File: src/rtl/cpu_types_pkg.sv
// Shared CPU/RAM types: word, RAM handshake state and the RAM arbiter FSM state.
package cpu_types_pkg;

   typedef logic [31:0] word_t;

   typedef enum logic [1:0] {
      FREE,
      BUSY,
      ACCESS,
      ERROR
   } ramstate_t;

   typedef enum logic {
      IDLE,
      GRANT
   } arb_state_t;

endpackage

File: src/rtl/ram_arbiter_if.sv
// Bus bundle between the per-core cache controllers, the RAM arbiter and the RAM model.
interface ram_arbiter_if #(
   parameter int CPUS = 2
);
   import cpu_types_pkg::*;

   logic [CPUS-1:0]  iREN;
   logic [CPUS-1:0]  dREN;
   logic [CPUS-1:0]  dWEN;
   word_t [CPUS-1:0] iaddr;
   word_t [CPUS-1:0] daddr;
   word_t [CPUS-1:0] dstore;
   logic [CPUS-1:0]  iwait;
   logic [CPUS-1:0]  dwait;
   word_t [CPUS-1:0] iload;
   word_t [CPUS-1:0] dload;

   logic             ramREN;
   logic             ramWEN;
   word_t            ramaddr;
   word_t            ramstore;
   word_t            ramload;
   ramstate_t        ramstate;

   // Cores plus RAM model side.
   modport master (
      output iREN, dREN, dWEN, iaddr, daddr, dstore, ramload, ramstate,
      input  iwait, dwait, iload, dload, ramREN, ramWEN, ramaddr, ramstore
   );

   // Arbiter side.
   modport slave (
      input  iREN, dREN, dWEN, iaddr, daddr, dstore, ramload, ramstate,
      output iwait, dwait, iload, dload, ramREN, ramWEN, ramaddr, ramstore
   );

endinterface

File: src/rtl/rr_picker.sv
// Combinational round-robin picker: first requester at or after rr_ptr+1, wrapping.
module rr_picker #(
   parameter int N  = 2,
   parameter int CW = $clog2(N)
) (
   input  logic [N-1:0]  req,
   input  logic [CW-1:0] rr_ptr,
   output logic          valid,
   output logic [CW-1:0] index
);

   logic [CW-1:0] pos;

   always_comb begin
      valid = 1'b0;
      index = '0;
      pos   = '0;
      // k runs 1..N so the previous winner (rr_ptr) is considered last.
      for (int k = 1; k <= N; k++) begin
         pos = CW'((int'(rr_ptr) + k) % N);
         if (!valid && req[pos]) begin
            valid = 1'b1;
            index = pos;
         end
      end
   end

endmodule

File: src/rtl/ram_arbiter.sv
// Round-robin arbiter sharing one RAM port among CPUS cores' instruction and data channels.
module ram_arbiter
   import cpu_types_pkg::*;
#(
   parameter int CPUS = 2,
   parameter int CW   = $clog2(CPUS)
) (
   input logic          CLK,
   input logic          nRST,
   ram_arbiter_if.slave bus
);

   arb_state_t      state_q, state_d;
   logic [CW-1:0]   rr_ptr_q, rr_ptr_d;
   logic [CW-1:0]   gnt_core_q, gnt_core_d;
   logic            gnt_is_d_q, gnt_is_d_d;

   logic [CPUS-1:0] core_req;
   logic            pick_valid;
   logic [CW-1:0]   pick_idx;
   logic            live_req;
   logic            done;

   assign core_req = bus.iREN | bus.dREN | bus.dWEN;

   rr_picker #(
      .N  (CPUS),
      .CW (CW)
   ) u_picker (
      .req    (core_req),
      .rr_ptr (rr_ptr_q),
      .valid  (pick_valid),
      .index  (pick_idx)
   );

   assign bus.iload = {CPUS{bus.ramload}};
   assign bus.dload = {CPUS{bus.ramload}};

   always_ff @(posedge CLK or negedge nRST) begin
      if (!nRST) begin
         state_q    <= IDLE;
         rr_ptr_q   <= CW'(CPUS - 1);
         gnt_core_q <= '0;
         gnt_is_d_q <= 1'b0;
      end else begin
         state_q    <= state_d;
         rr_ptr_q   <= rr_ptr_d;
         gnt_core_q <= gnt_core_d;
         gnt_is_d_q <= gnt_is_d_d;
      end
   end

   always_comb begin
      state_d      = state_q;
      rr_ptr_d     = rr_ptr_q;
      gnt_core_d   = gnt_core_q;
      gnt_is_d_d   = gnt_is_d_q;
      bus.ramREN   = 1'b0;
      bus.ramWEN   = 1'b0;
      bus.ramaddr  = '0;
      bus.ramstore = '0;
      bus.iwait    = '1;
      bus.dwait    = '1;
      live_req     = 1'b0;
      done         = 1'b0;

      case (state_q)
         IDLE: begin
            if (pick_valid) begin
               state_d    = GRANT;
               gnt_core_d = pick_idx;
               // Data beats instruction within a core.
               gnt_is_d_d = bus.dREN[pick_idx] | bus.dWEN[pick_idx];
            end
         end
         GRANT: begin
            if (gnt_is_d_q) begin
               bus.ramaddr  = bus.daddr[gnt_core_q];
               bus.ramstore = bus.dstore[gnt_core_q];
               bus.ramWEN   = bus.dWEN[gnt_core_q];
               bus.ramREN   = bus.dREN[gnt_core_q] & ~bus.dWEN[gnt_core_q];
               live_req     = bus.dREN[gnt_core_q] | bus.dWEN[gnt_core_q];
            end else begin
               bus.ramaddr  = bus.iaddr[gnt_core_q];
               bus.ramREN   = bus.iREN[gnt_core_q];
               live_req     = bus.iREN[gnt_core_q];
            end
            done = live_req && (bus.ramstate == ACCESS);
            if (done) begin
               if (gnt_is_d_q) bus.dwait[gnt_core_q] = 1'b0;
               else            bus.iwait[gnt_core_q] = 1'b0;
               state_d  = IDLE;
               rr_ptr_d = gnt_core_q;
            end else if (!live_req || bus.ramstate == ERROR) begin
               // Pointer untouched so an errored or withdrawn core keeps its turn.
               state_d = IDLE;
            end
         end
         default: state_d = IDLE;
      endcase
   end

endmodule

File: src/flat_wrapper.sv
// flat-port wrapper written by rule: the top's interface ports become plain ports
module ram_arbiter_flat import cpu_types_pkg::*;
#(
   parameter int CPUS = 2,
   parameter int CW   = $clog2(CPUS)
)
  (CLK, nRST, bus_iREN, bus_dREN, bus_dWEN, bus_iaddr, bus_daddr, bus_dstore, bus_ramload, bus_ramstate, bus_iwait, bus_dwait, bus_iload, bus_dload, bus_ramREN, bus_ramWEN, bus_ramaddr, bus_ramstore);
  ram_arbiter_if #(.CPUS(CPUS)) bus_i ();
  input logic CLK;
  input logic nRST;
  input wire logic [$bits(bus_i.iREN)-1:0] bus_iREN;
  input wire logic [$bits(bus_i.dREN)-1:0] bus_dREN;
  input wire logic [$bits(bus_i.dWEN)-1:0] bus_dWEN;
  input wire logic [$bits(bus_i.iaddr)-1:0] bus_iaddr;
  input wire logic [$bits(bus_i.daddr)-1:0] bus_daddr;
  input wire logic [$bits(bus_i.dstore)-1:0] bus_dstore;
  input wire logic [$bits(bus_i.ramload)-1:0] bus_ramload;
  input wire logic [$bits(bus_i.ramstate)-1:0] bus_ramstate;
  output wire logic [$bits(bus_i.iwait)-1:0] bus_iwait;
  output wire logic [$bits(bus_i.dwait)-1:0] bus_dwait;
  output wire logic [$bits(bus_i.iload)-1:0] bus_iload;
  output wire logic [$bits(bus_i.dload)-1:0] bus_dload;
  output wire logic [$bits(bus_i.ramREN)-1:0] bus_ramREN;
  output wire logic [$bits(bus_i.ramWEN)-1:0] bus_ramWEN;
  output wire logic [$bits(bus_i.ramaddr)-1:0] bus_ramaddr;
  output wire logic [$bits(bus_i.ramstore)-1:0] bus_ramstore;
  assign bus_i.iREN = bus_iREN;
  assign bus_i.dREN = bus_dREN;
  assign bus_i.dWEN = bus_dWEN;
  assign bus_i.iaddr = bus_iaddr;
  assign bus_i.daddr = bus_daddr;
  assign bus_i.dstore = bus_dstore;
  assign bus_i.ramload = bus_ramload;
  assign bus_i.ramstate = bus_ramstate;
  assign bus_iwait = bus_i.iwait;
  assign bus_dwait = bus_i.dwait;
  assign bus_iload = bus_i.iload;
  assign bus_dload = bus_i.dload;
  assign bus_ramREN = bus_i.ramREN;
  assign bus_ramWEN = bus_i.ramWEN;
  assign bus_ramaddr = bus_i.ramaddr;
  assign bus_ramstore = bus_i.ramstore;
  ram_arbiter #(.CPUS(CPUS), .CW(CW)) u_core (.CLK(CLK), .nRST(nRST), .bus(bus_i));
endmodule
File: config.mk
export PLATFORM = asap7
export DESIGN_NAME = ram_arbiter_flat
export DESIGN_NICKNAME = d
export VERILOG_FILES = /design/src/rtl/cpu_types_pkg.sv /design/src/rtl/ram_arbiter_if.sv /design/src/rtl/rr_picker.sv /design/src/rtl/ram_arbiter.sv /design/src/flat_wrapper.sv
export SDC_FILE = /design/constraint.sdc
export NUM_CORES = 1
export LEC_CHECK = 0
export ABC_CLOCK_PERIOD_IN_PS = 330
export BUFFER_PORTS_ARGS = -buffer_cell BUFx2_ASAP7_75t_R
export CORE_AREA = 1 1 14 14.2
export CORNER = BC
export CTS_BUF_LIST = BUFx4_ASAP7_75t_R
export DETAILED_ROUTE_END_ITERATION = 10
export DIE_AREA = 0 0 15 15.2
export PLACE_DENSITY_LB_ADDON = 0.08
export SLEW_MARGIN = 20
export SYNTH_ARGS = -nofsm -noshare
export SYNTH_HDL_FRONTEND = slang
export SYNTH_HIERARCHICAL = 1
export SYNTH_MINIMUM_KEEP_SIZE = 0
export SYNTH_SLANG_ARGS = --single-unit
File: constraint.sdc
# times in ps, capacitances in fF
create_clock -name CLK -period 330 [get_ports CLK]
set_input_delay 33 -clock CLK [delete_from_list [all_inputs] [get_ports CLK]]
set_output_delay 33 -clock CLK [all_outputs]
set_load 2 [all_outputs]
# [Word-level counts from Yosys, hierarchy flattened]
# Index checks and enable logic that the tools add are counted.
[totals] reg_bits=4 input_bits=234 out_inout_bits=198
[classes] addsub=2 magnitude_cmp=5 n_eq_ne=2 muxes=46 bitwise_logic=8 reduce_logical=8
[op_table] op="32-bit 2-to-1 mux" n=10
[op_table] op="1-bit 2-to-1 mux" n=28
[op_table] op="2-bit 2-to-1 mux" n=6
[op_table] op="1-bit by 2-bit < comparator with 1-bit output (second input constant)" n=4
[op_table] op="2-bit equality test (second input constant)" n=2
[op_table] op="2-bit bitwise OR" n=2
[op_table] op="2-bit AND reduction" n=2
[op_table] op="1-bit logical AND" n=3
[op_table] op="1-bit adder (second input constant)" n=2
[op_table] op="1-bit zero test" n=2
[op_table] op="1-bit inverter" n=2
[op_table] op="2-bit inverter" n=1
[op_table] op="1-bit bitwise OR" n=2
[op_table] op="1-bit case mux with 2 select lines" n=1
[op_table] op="1-bit AND" n=1
[op_table] op="1-bit demux with 1-bit select" n=1
[op_table] op="1-bit >= comparator (second input constant)" n=1
[op_table] op="1-bit logical OR" n=1

# [Depth between registers and ports, before layout]
# Gate-level depths: netlist (run 1).
[depth] word_depth=11 ltp_mapped=6 mapped_depth_nobuf=6

# [Hierarchy]
# Netlist (run 1), hierarchy kept.
[modules_own_cells] module="ram_arbiter" n_inst=1 cells_each=504 area_each_um2=44.950
[modules_own_cells] module="rr_picker" n_inst=1 cells_each=3 area_each_um2=0.262

# [Worst setup path before layout (run 1)]
# No wires, ideal clock.
[synth_path] kind="register to output" start="reg u_core.gnt_core_q" end="out bus_ramaddr[6]" arrival_ps=152.3 slack_ps=144.7 stages_incl_launch_ff=7 cell_sequence="DFFASRHQNx1 > BUFx6f > BUFx6f > AND2x2 > AO21x1 > OR2x2 > OA211x2"
[synth_between] elab_chain_len=4
[synth_rtl] item="start, declared" line="ram_arbiter.sv:15" text="logic [CW-1:0] gnt_core_q, gnt_core_d;"
[synth_rtl] item="start signal, assigned" line="ram_arbiter.sv:48" text="gnt_core_q <= gnt_core_d;"
[synth_rtl] item="32-bit 2-to-1 mux (on tied branches) (2 in a row)" line="ram_arbiter.sv:84, ram_arbiter.sv:78"
[synth_rtl] item="32-bit 2-to-1 mux (*)" line="ram_arbiter.sv:77" text="if (gnt_is_d_q) begin"
[synth_rtl] item="32-bit 2-to-1 mux (*)" line="ram_arbiter.sv:67" text="case (state_q)"
[synth_rtl] item="end, declared" line="flat_wrapper.sv:25" text="output wire logic [$bits(bus_i.ramaddr)-1:0] bus_ramaddr;"
# Every way passes the cells marked *; elsewhere a longest branch is shown, timed or not. The select of a mux whose other input is x is not followed.

# [Worst setup path after layout (run 1)]
[layout_path] start="reg u_core.gnt_core_q" end="out bus_ramaddr[13]"
# Same word-level chain as after synthesis.

==> run_results.csv, run 1 <==
group,metric,value,unit
run_status,status,"complete, no violations",
die,ios,432,
clocking,clockBufferDepth,2,
power,vdd_ir_drop_max,5.21,mV
min_path,min_path_type,"in -> async",
critical_path,end_kind,"output pin",
yosys,yosysTopAreaCellShare,24.0,%
final_layout,areaGrowthSynthToFinish,24.8,%
detailed_routing,drc,0,
detailed_routing,ant_nets,0,
place,port_buffers,271,
sta,clock_skew,0.502,ps
clocking,cts_tree,"built",
final_layout,layout-drive-gt1-share,77.6,%
place,gp_congestion,0.569,
final_layout,utilization,33.6,%
sta,max_slew_margin,43.7,%
die,dieArea,228,um^2
yosys,synth.most_common_cell,"BUFx2",
yosys,synthFlopType,"DFFASRHQNx1",
yosys,synthTopCellsByCount,"BUFx2 (146), AND2x2 (124), AO21x1 (100)",
yosys,yosysSeqAreaShare,3.35,%
critical_path,worstPathCellList,"BUFx6f, AND2x2, AO21x1, OR2x2, OA211x2, BUFx2",
sta,max_freq,3.22,GHz
final_layout,register_area,1.52,um^2
sta,hold_ws,6.30,ps
power,power.static_leakage,39.5,nW
global_routing,grt_overflow_total,0,
sta,drv_slew,0,
yosys,yosysWarnings,34,
sta,final.min_clock_period,311,ps
die,initial_core_util,26.9,%
die,num_rows,48,
yosys,ys_seq_elements,4,
die,core_area,168,um^2
flow_run,drv_cap,0,
critical_path,start_kind,"flop",
yosys,async_flop_share,100,%
clocking,cts_sinks,4,
global_routing,grt_first_pass_wirelength,2170,um
critical_path,cp_max_fo,74,
global_routing,grtUsageTotal,7.31,%
critical_path,cp_slowest_stage_delay,49,ps
sta,grt_setup_unrepaired,"false",
clocking,cts_root_buffer,"BUFx4",
detailed_routing,vias,4416,
critical_path,cp_data_arrival_time,278,ps
final_layout,final.fill_count,945,
final_layout,fin_nets,866,
sta,finalSetupViolCount,0,
yosys,synth_cells,507,
die,fp.dieW,15,um
global_routing,grt_max_degree,75,
place,dp_hpwl,1190,um
clocking,numCtsBuffers,3,
clocking,htreeDepth,1,
yosys,yosys.area.top_type,"AND2x2",
yosys,netlist_area,45.2,um^2
detailed_routing,dr.pass1.iters,4,
critical_path,slowest_stage,"DFFASRHQNx1",
sta,fin_tns_setup,0,ps
power,p_per_area,23100,nW/um^2
critical_path,worst-endpoint-required,297,ps
yosys,avgSynthCellArea,0.0892,um^2
final_layout,antennaDiodeCount,0,
detailed_routing,wl_per_cell,1.99,um
critical_path,critPathKind,"reg -> out",
sta,worst_slew_pin_slew,180,ps
die,die_height,15.2,um
yosys,ys_top_cells_by_area,"AND2x2 (24%), BUFx2 (24%), AO21x1 (19%), OA211x2 (8.3%), OR2x2 (6.8%)",
clocking,clkTransAtPathRegs,8,ps
clocking,post_cts_resized,0,
place,dpl_cell_area,56.0,um^2
final_layout,multiInputGateArea,30.4,um^2
sta,hold_viol_final,0,
detailed_routing,wirelength,1450,um
clocking,clkLatencyLatePin,33,ps
global_routing,first_global_vias,4529,
yosys,yosys.cell_types.count,25,
detailed_routing,drt_iter0_drc,87,
detailed_routing,vias_per_cell,6.08,
final_layout,finalInstanceArea,56.4,um^2
sta,period_share,94.3,%
[stage by stage]
step                      cells  power, mW  worst slack (ps)
final                       726       1.30              19.0
after global routing        726       1.36              43.5
after CTS                   726       1.31              62.7
after detailed placement    722       1.28              98.6
after global placement      722       1.28              97.2
after floorplan             510       1.09               145
[power breakdown]
| part | internal [mW] | switching (mW) |
|---|---|---|
| logic | 0.708 | 0.521 |
| clock network | 0.0215 | 0.00739 |
| registers | 0.0319 | 0.0130 |
| total | 0.761 | 0.541 |
[timing repair]
item,CTS,global route
setup buffers,0,0
hold endpoints to repair,4,0
hold buffers,1,0
endpoints found under the setup margin,0,0
[cells in the final DEF, fill, tap and decap left out]
cell,synthesis,routed
BUFx2,146,272
AO221x1,1,1
AND3x1,4,4
AO21x1,100,100
INVx2,2,2
NOR2x1,3,3
OR2x2,35,35
BUFx6f,7,3
AND2x2,124,124
AND4x1,2,2
AND2x4,8,8
AO32x1,1,1
AOI21x1,1,1
OA211x2,32,32
NAND2x1,4,4
OR4x1,1,1
OR3x1,6,6
DFFASRHQNx1,4,4
NAND3x1,1,1
OA21x2,5,5
INVx1,9,9
BUFx3,8,5
TIEHIx1,1,4
BUFx4,0,3
[sequential cells by signal, summed over array words and instances, names as in the netlist]
| register | count |
|---|---|
| u_core/gnt_core_q | 1 |
| u_core/gnt_is_d_q | 1 |
| u_core/state_q | 1 |
| u_core/rr_ptr_q | 1 |
[final cells by class]
class | instances | share of cell area [%]
clock buffer | 3 | 0.543
inverter | 11 | 0.905
multi-input combinational | 328 | 53.9
sequential | 4 | 2.69
tap | 96 | 4.96
tie | 4 | 0.310
timing repair buffer | 280 | 36.7
[metal layers]
metal	up-vias	part of all wire, %	track usage [%]	routed length, um
M3	354	37	12.1	534
M5	92	12	4.84	173
M2	2002	34	14.0	487
M7	-	0	0	0
M1	1781	-	-	-
M6	0	1.1	0.858	16
M4	187	16	5.00	235
[path summary, 6_finish.rpt]
| check | cells after the start | from | slack (ps) | end |
|---|---|---|---|---|
| min reg2reg | 1 | u_core/state_q | 60 | u_core/state_q |
| min in group CLK | 3 | bus_ramstate[1] | 25 | u_core/state_q |
| max in group asynchronous | 2 | nRST | 306 | u_core/rr_ptr_q |
| min | 2 | nRST | 6 | u_core/gnt_is_d_q |
| max reg2reg | 5 | u_core/gnt_core_q | 105 | u_core/state_q |
| max | 6 | u_core/gnt_core_q | 19 | bus_ramaddr[13] |
[worst max-delay path, delay by kind of cell (launching register included)]
family	cells	cell delay [ps]
buffers and inverters	2	41
AND/OR/NAND/NOR	2	59
AO/OA/AOI/OAI	2	41
flip-flops	1	49
[logic make-up (layout without fill, tap and decap cells)]
group / Yosys count / count (layout) / synth area share, %
buf+inv: 174 / 294 / 29.3
compound gates: 140 / 140 / 29.6
other cells: 1 / 4 / 0.0967
flops: 4 / 4 / 3.35
simple gates: 188 / 188 / 37.7
(Power assumes the default switching activity.)
==> inputs of run 2 (changes only) <==
--- a/config.mk
+++ b/config.mk
@@ -7,15 +7,13 @@
 export LEC_CHECK = 0
 export ABC_CLOCK_PERIOD_IN_PS = 330
 export BUFFER_PORTS_ARGS = -buffer_cell BUFx2_ASAP7_75t_R
-export CORE_AREA = 1 1 14 14.2
+export CORE_AREA = 1 1 13.8 14
 export CORNER = BC
 export CTS_BUF_LIST = BUFx4_ASAP7_75t_R
 export DETAILED_ROUTE_END_ITERATION = 10
-export DIE_AREA = 0 0 15 15.2
+export DIE_AREA = 0 0 14.8 15
 export PLACE_DENSITY_LB_ADDON = 0.08
 export SLEW_MARGIN = 20
 export SYNTH_ARGS = -nofsm -noshare
 export SYNTH_HDL_FRONTEND = slang
-export SYNTH_HIERARCHICAL = 1
-export SYNTH_MINIMUM_KEEP_SIZE = 0
 export SYNTH_SLANG_ARGS = --single-unit
==> run_results.csv, run 2 <==
group,metric,value,unit
run_status,status,"complete, no violations",
yosys,synth.most_common_cell,"BUFx2",
clocking,clkTransAtPathRegs,7,ps
global_routing,grt_max_degree,90,
critical_path,worstSetupStartpoint,"u_core.gnt_core_q",
detailed_routing,ant_nets,0,
yosys,synthTopCellsByCount,"BUFx2 (163), AND2x2 (131), AO21x1 (99)",
global_routing,grt_first_pass_wirelength,2210,um
sta,worst_slew_pin_slew,144,ps
clocking,clockBufferDepth,2,
yosys,yosysSeqAreaShare,3.47,%
final_layout,final_common_cell,"BUFx2",
final_layout,fin_nets,862,
critical_path,critPathKind,"reg -> out",
critical_path,start_kind,"flop",
yosys,async_flop_share,100,%
clocking,htreeDepth,1,
clocking,cts_setup_buffers,0,
power,p_per_area,23100,nW/um^2
die,fp.dieW,14.8,um
yosys,ys_seq_elements,4,
clocking,clkLatencyLatePin,33,ps
yosys,yosysTopAreaCellShare,27.2,%
yosys,yosys.area.top_type,"BUFx2",
clocking,numCtsBuffers,3,
global_routing,grtUsageTotal,7.65,%
place,dp_hpwl,1210,um
sta,drv_slew,0,
yosys,netlist_area,43.7,um^2
detailed_routing,wirelength,1480,um
place,gp_congestion,0.555,
clocking,holdBufCountCts,1,
yosys,yosysWarnings,1,
critical_path,worst-endpoint-required,297,ps
place,port_buffers,271,
final_layout,layout-drive-gt1-share,77.6,%
critical_path,rr_startpoint,"u_core.gnt_core_q",
yosys,synth_cells,504,
die,num_rows,47,
die,core_area,162,um^2
detailed_routing,dr.pass1.iters,3,
sta,max_slew_margin,55.1,%
min_path,min_path_type,"in -> async",
yosys,ys_top_cells_by_area,"BUFx2 (27%), AND2x2 (26%), AO21x1 (20%), OA211x2 (9.1%), OR2x2 (6.6%)",
sta,finalSetupViolCount,0,
critical_path,reg2reg_depth,6,
sta,clock_skew,0.413,ps
final_layout,areaGrowthSynthToFinish,26.9,%
yosys,yosys.cell_types.count,20,
detailed_routing,drc,0,
detailed_routing,vias_per_cell,6.04,
die,initial_core_util,27.0,%
yosys,synthFlopType,"DFFASRHQNx1",
power,finalPower,1.28,mW
critical_path,cp_max_fo,89,
critical_path,cp_data_arrival_time,254,ps
global_routing,first_global_vias,4382,
critical_path,end_kind,"output pin",
die,dieArea,222,um^2
flow_run,drv_cap,0,
sta,period_share,87.1,%
power,vdd_ir_drop_max,4.67,mV
global_routing,grt_overflow_total,0,
final_layout,antennaDiodeCount,0,
die,die_height,15,um
detailed_routing,vias,4348,
yosys,avgSynthCellArea,0.0867,um^2
clocking,cts_sinks,4,
clocking,cts_root_buffer,"BUFx4",
detailed_routing,drt_iter0_drc,93,
sta,fin_tns_setup,0,ps
clocking,post_cts_resized,0,
final_layout,most-common-layout-cells,"BUFx2 (272), AND2x2 (131), AO21x1 (99)",
sta,hold_viol_final,0,
detailed_routing,wl_per_cell,2.05,um
sta,grt_setup_unrepaired,"false",
sta,final.min_clock_period,287,ps
clocking,cts_tree,"built",
sta,max_freq,3.48,GHz
die,ios,432,
power,power.static_leakage,38.3,nW
-- run 2: final cells by class --
class / count / area (um^2)
tie: 4 / 0.175
timing repair buffer: 280 / 20.6
sequential: 4 / 1.52
multi-input combinational: 325 / 29.6
fill: 896 / 106
clock buffer: 3 / 0.306
tap: 94 / 2.74
inverter: 10 / 0.452
-- run 2: worst max-delay path, cell delays in order, from the launching register on --
cell	delay, ps
DFFASRHQNx1	46
BUFx6f	35
NAND2x1	9
OA211x2	29
OR2x2	18
OR4x1	33
OR3x1	23
BUFx2	16
-- run 2: metrics by stage --
step	area [um^2]	cells	util, %	hold slack, ps	worst slack, ps
3_3_place_gp	55.0	716	34.0	31.6	77.6
6_report	55.4	720	34.3	5.94	42.6
4_1_cts	55.4	720	34.3	6.27	43.2
3_5_place_dp	55.0	716	34.0	32.0	78.3
2_1_floorplan	43.8	507	-	7.21	135
5_1_grt	55.4	720	34.3	6.49	32.0
-- run 2: metal layers --
layer | routed length [um] | track usage [%]
M7 | 0 | 0
M6 | 14 | 0.888
M5 | 115 | 3.43
M4 | 328 | 6.76
M3 | 527 | 12.4
M2 | 492 | 15.1
-- run 2: worst paths after layout --
kind | slack (ps) | endpoint
max | 43 | bus_iwait[1]
min | 6 | u_core.gnt_core_q
max reg2reg | 124 | u_core.rr_ptr_q
min reg2reg | 46 | u_core.rr_ptr_q
max in group asynchronous | 307 | u_core.rr_ptr_q
min in group CLK | 19 | u_core.state_q
-- run 2: kinds of logic after synthesis --
group,Yosys count,synth area share [%]
AO/OA/AOI/OAI,140,30.6
buffers and inverters,174,28.6
flip-flops,4,3.47
other,1,0.100
AND/OR/NAND/NOR,185,37.2
-- run 2: report_power, final --
group,total [mW],switching [mW],internal [mW],leakage (nW)
logic,1.21,0.524,0.681,37.6
registers,0.0439,0.0116,0.0323,0.483
clock network,0.0284,0.00690,0.0215,0.228
==> inputs of run 3 (changes only) <==
--- a/config.mk
+++ b/config.mk
@@ -7,11 +7,12 @@
 export LEC_CHECK = 0
 export ABC_CLOCK_PERIOD_IN_PS = 330
 export BUFFER_PORTS_ARGS = -buffer_cell BUFx2_ASAP7_75t_R
-export CORE_AREA = 1 1 13.8 14
+export CAP_MARGIN = 0
+export CORE_AREA = 1 1 13.9 14.1
 export CORNER = BC
 export CTS_BUF_LIST = BUFx4_ASAP7_75t_R
 export DETAILED_ROUTE_END_ITERATION = 10
-export DIE_AREA = 0 0 14.8 15
+export DIE_AREA = 0 0 14.9 15.1
 export PLACE_DENSITY_LB_ADDON = 0.08
 export SLEW_MARGIN = 20
 export SYNTH_ARGS = -nofsm -noshare
==> run_results.csv, run 3 (synthesis results as in run 2) <==
group,metric,value,unit
die,num_rows,48,
critical_path,crit_cells,6,
global_routing,grtUsageTotal,7.67,%
critical_path,cp_top_family,"simple AND/OR/NAND/NOR gates",
run_status,status,"complete, no violations",
detailed_routing,vias_per_cell,6.14,
power,finalPower,1.29,mW
detailed_routing,drc,0,
final_layout,antennaDiodeCount,0,
critical_path,worstPathCellList,"BUFx6f, AND2x2, AO21x1, OR2x2, OA211x2, BUFx2",
place,preCtsSetupSlack,85.7,ps
final_layout,final_common_cell,"BUFx2",
sta,hold_ws,5.99,ps
critical_path,r2r_end,"u_core.rr_ptr_q",
clocking,numCtsBuffers,3,
detailed_routing,drt_iter0_drc,91,
detailed_routing,ant_nets,0,
power,power.static_leakage,38.5,nW
global_routing,grt_first_pass_wirelength,2250,um
critical_path,worst-endpoint-required,297,ps
detailed_routing,dr.pass1.iters,2,
clocking,cts_root_buffer,"BUFx4",
critical_path,critPathKind,"reg -> out",
place,gp_congestion,0.558,
sta,final.min_clock_period,289,ps
die,die_height,15.1,um
detailed_routing,wirelength,1480,um
critical_path,cp_data_arrival_time,256,ps
clocking,cts_setup_buffers,0,
sta,max_slew_margin,53.0,%
critical_path,rr_startpoint,"u_core.gnt_core_q",
final_layout,fin_nets,862,
die,dieArea,225,um^2
final_layout,layout-drive-gt1-share,77.6,%
clocking,clkTransAtPathRegs,7,ps
flow_run,drv_cap,0,
global_routing,first_global_vias,4467,
critical_path,worstSetupStartpoint,"u_core.gnt_core_q",
die,fp.dieW,14.9,um
clocking,clockBufferDepth,2,
die,initial_core_util,26.2,%
detailed_routing,vias,4436,
sta,finalSetupViolCount,0,
critical_path,cp_slowest_stage_delay,47,ps
clocking,htreeDepth,1,
sta,fin_tns_setup,0,ps
critical_path,end_kind,"output pin",
sta,grt_setup_unrepaired,"false",
critical_path,reg2reg_slack,139,ps
final_layout,most-common-layout-cells,"BUFx2 (272), AND2x2 (131), AO21x1 (99)",
die,core_area,167,um^2
sta,postLayoutSetupSlackWorst,41.4,ps
critical_path,reg2reg_depth,6,
place,dpl_cell_area,55.3,um^2
power,p_per_area,23200,nW/um^2
place,dp_hpwl,1240,um
clocking,cts_sinks,4,
critical_path,critPathBufInv,2,
global_routing,grt_overflow_total,0,
final_layout,areaGrowthSynthToFinish,27.4,%
clocking,cts_tree,"built",
sta,period_share,87.4,%
critical_path,cp-endpoint,"bus_ramaddr[6]",
power,vdd_ir_drop_max,5.94,mV
critical_path,slowest_stage,"DFFASRHQNx1",
detailed_routing,wl_per_cell,2.05,um
final_layout,finalInstanceArea,55.7,um^2
sta,clock_skew,0.417,ps
sta,max_freq,3.47,GHz
global_routing,grt_max_degree,71,
critical_path,start_kind,"flop",
sta,worst_slew_pin_slew,150,ps
critical_path,cp_max_fo,70,
min_path,min_path_type,"in -> async",
die,ios,432,
place,port_buffers,271,
sta,drv_slew,0,
sta,hold_viol_final,0,
clocking,clkLatencyLatePin,33,ps
-- run 3: cell types whose count changed in the layout (fill, tap and decap cells not counted) --
cell	delta
BUFx3	-3
BUFx6f	+3
-- run 3: cell type report --
class,instances,area [um^2]
clock buffer,3,0.306
tie,4,0.175
timing repair buffer,280,20.8
tap,96,2.80
inverter,10,0.452
multi-input combinational,325,29.6
sequential,4,1.52
fill,912,111
-- run 3: worst min path at each step --
stage               from                end  slack, ps  depth (start not counted)
floorplan           nRST    u_core.rr_ptr_q          7                          0
detailed placement  nRST    u_core.rr_ptr_q         32                          1
global placement    nRST  u_core.gnt_is_d_q         32                          1
finish              nRST  u_core.gnt_core_q          6                          2
CTS                 nRST  u_core.gnt_core_q          6                          2
global route        nRST  u_core.gnt_is_d_q          7                          2
-- run 3: layer usage --
metal | track usage [%] | routed length [um]
M2 | 15.7 | 543
M3 | 12.4 | 534
M4 | 5.86 | 258
M5 | 3.67 | 127
M6 | 0.842 | 13
M7 | 0 | 0
-- run 3: timing repair --
action / 4_1_cts / 5_1_grt
hold endpoints to repair: 4 / 0
hold buffers: 1 / 0
resized for setup: 0 / 0
-- run 3: report_power, final --
| part | total, mW | switching, mW | internal [mW] |
|---|---|---|---|
| clock | 0.0288 | 0.00727 | 0.0215 |
| combinational | 1.21 | 0.523 | 0.690 |
| sequential | 0.0473 | 0.0150 | 0.0323 |
| total | 1.29 | 0.545 | 0.743 |
-- run 3: per-stage QoR --
step | std cells | util (%)
final | 722 | 33.4
after global routing | 722 | 33.4
after CTS | 722 | 33.4
after detailed placement | 718 | 33.2
after global placement | 718 | 33.2
after floorplan | 507 | -
-- run 3: worst register-to-register path, stage by stage, from the launching register on --
cell         delay (ps)
DFFASRHQNx1          47
BUFx6f               23
NAND2x1              15
OA211x2              28
OR2x2                18
OR4x1                33
AOI21x1              12
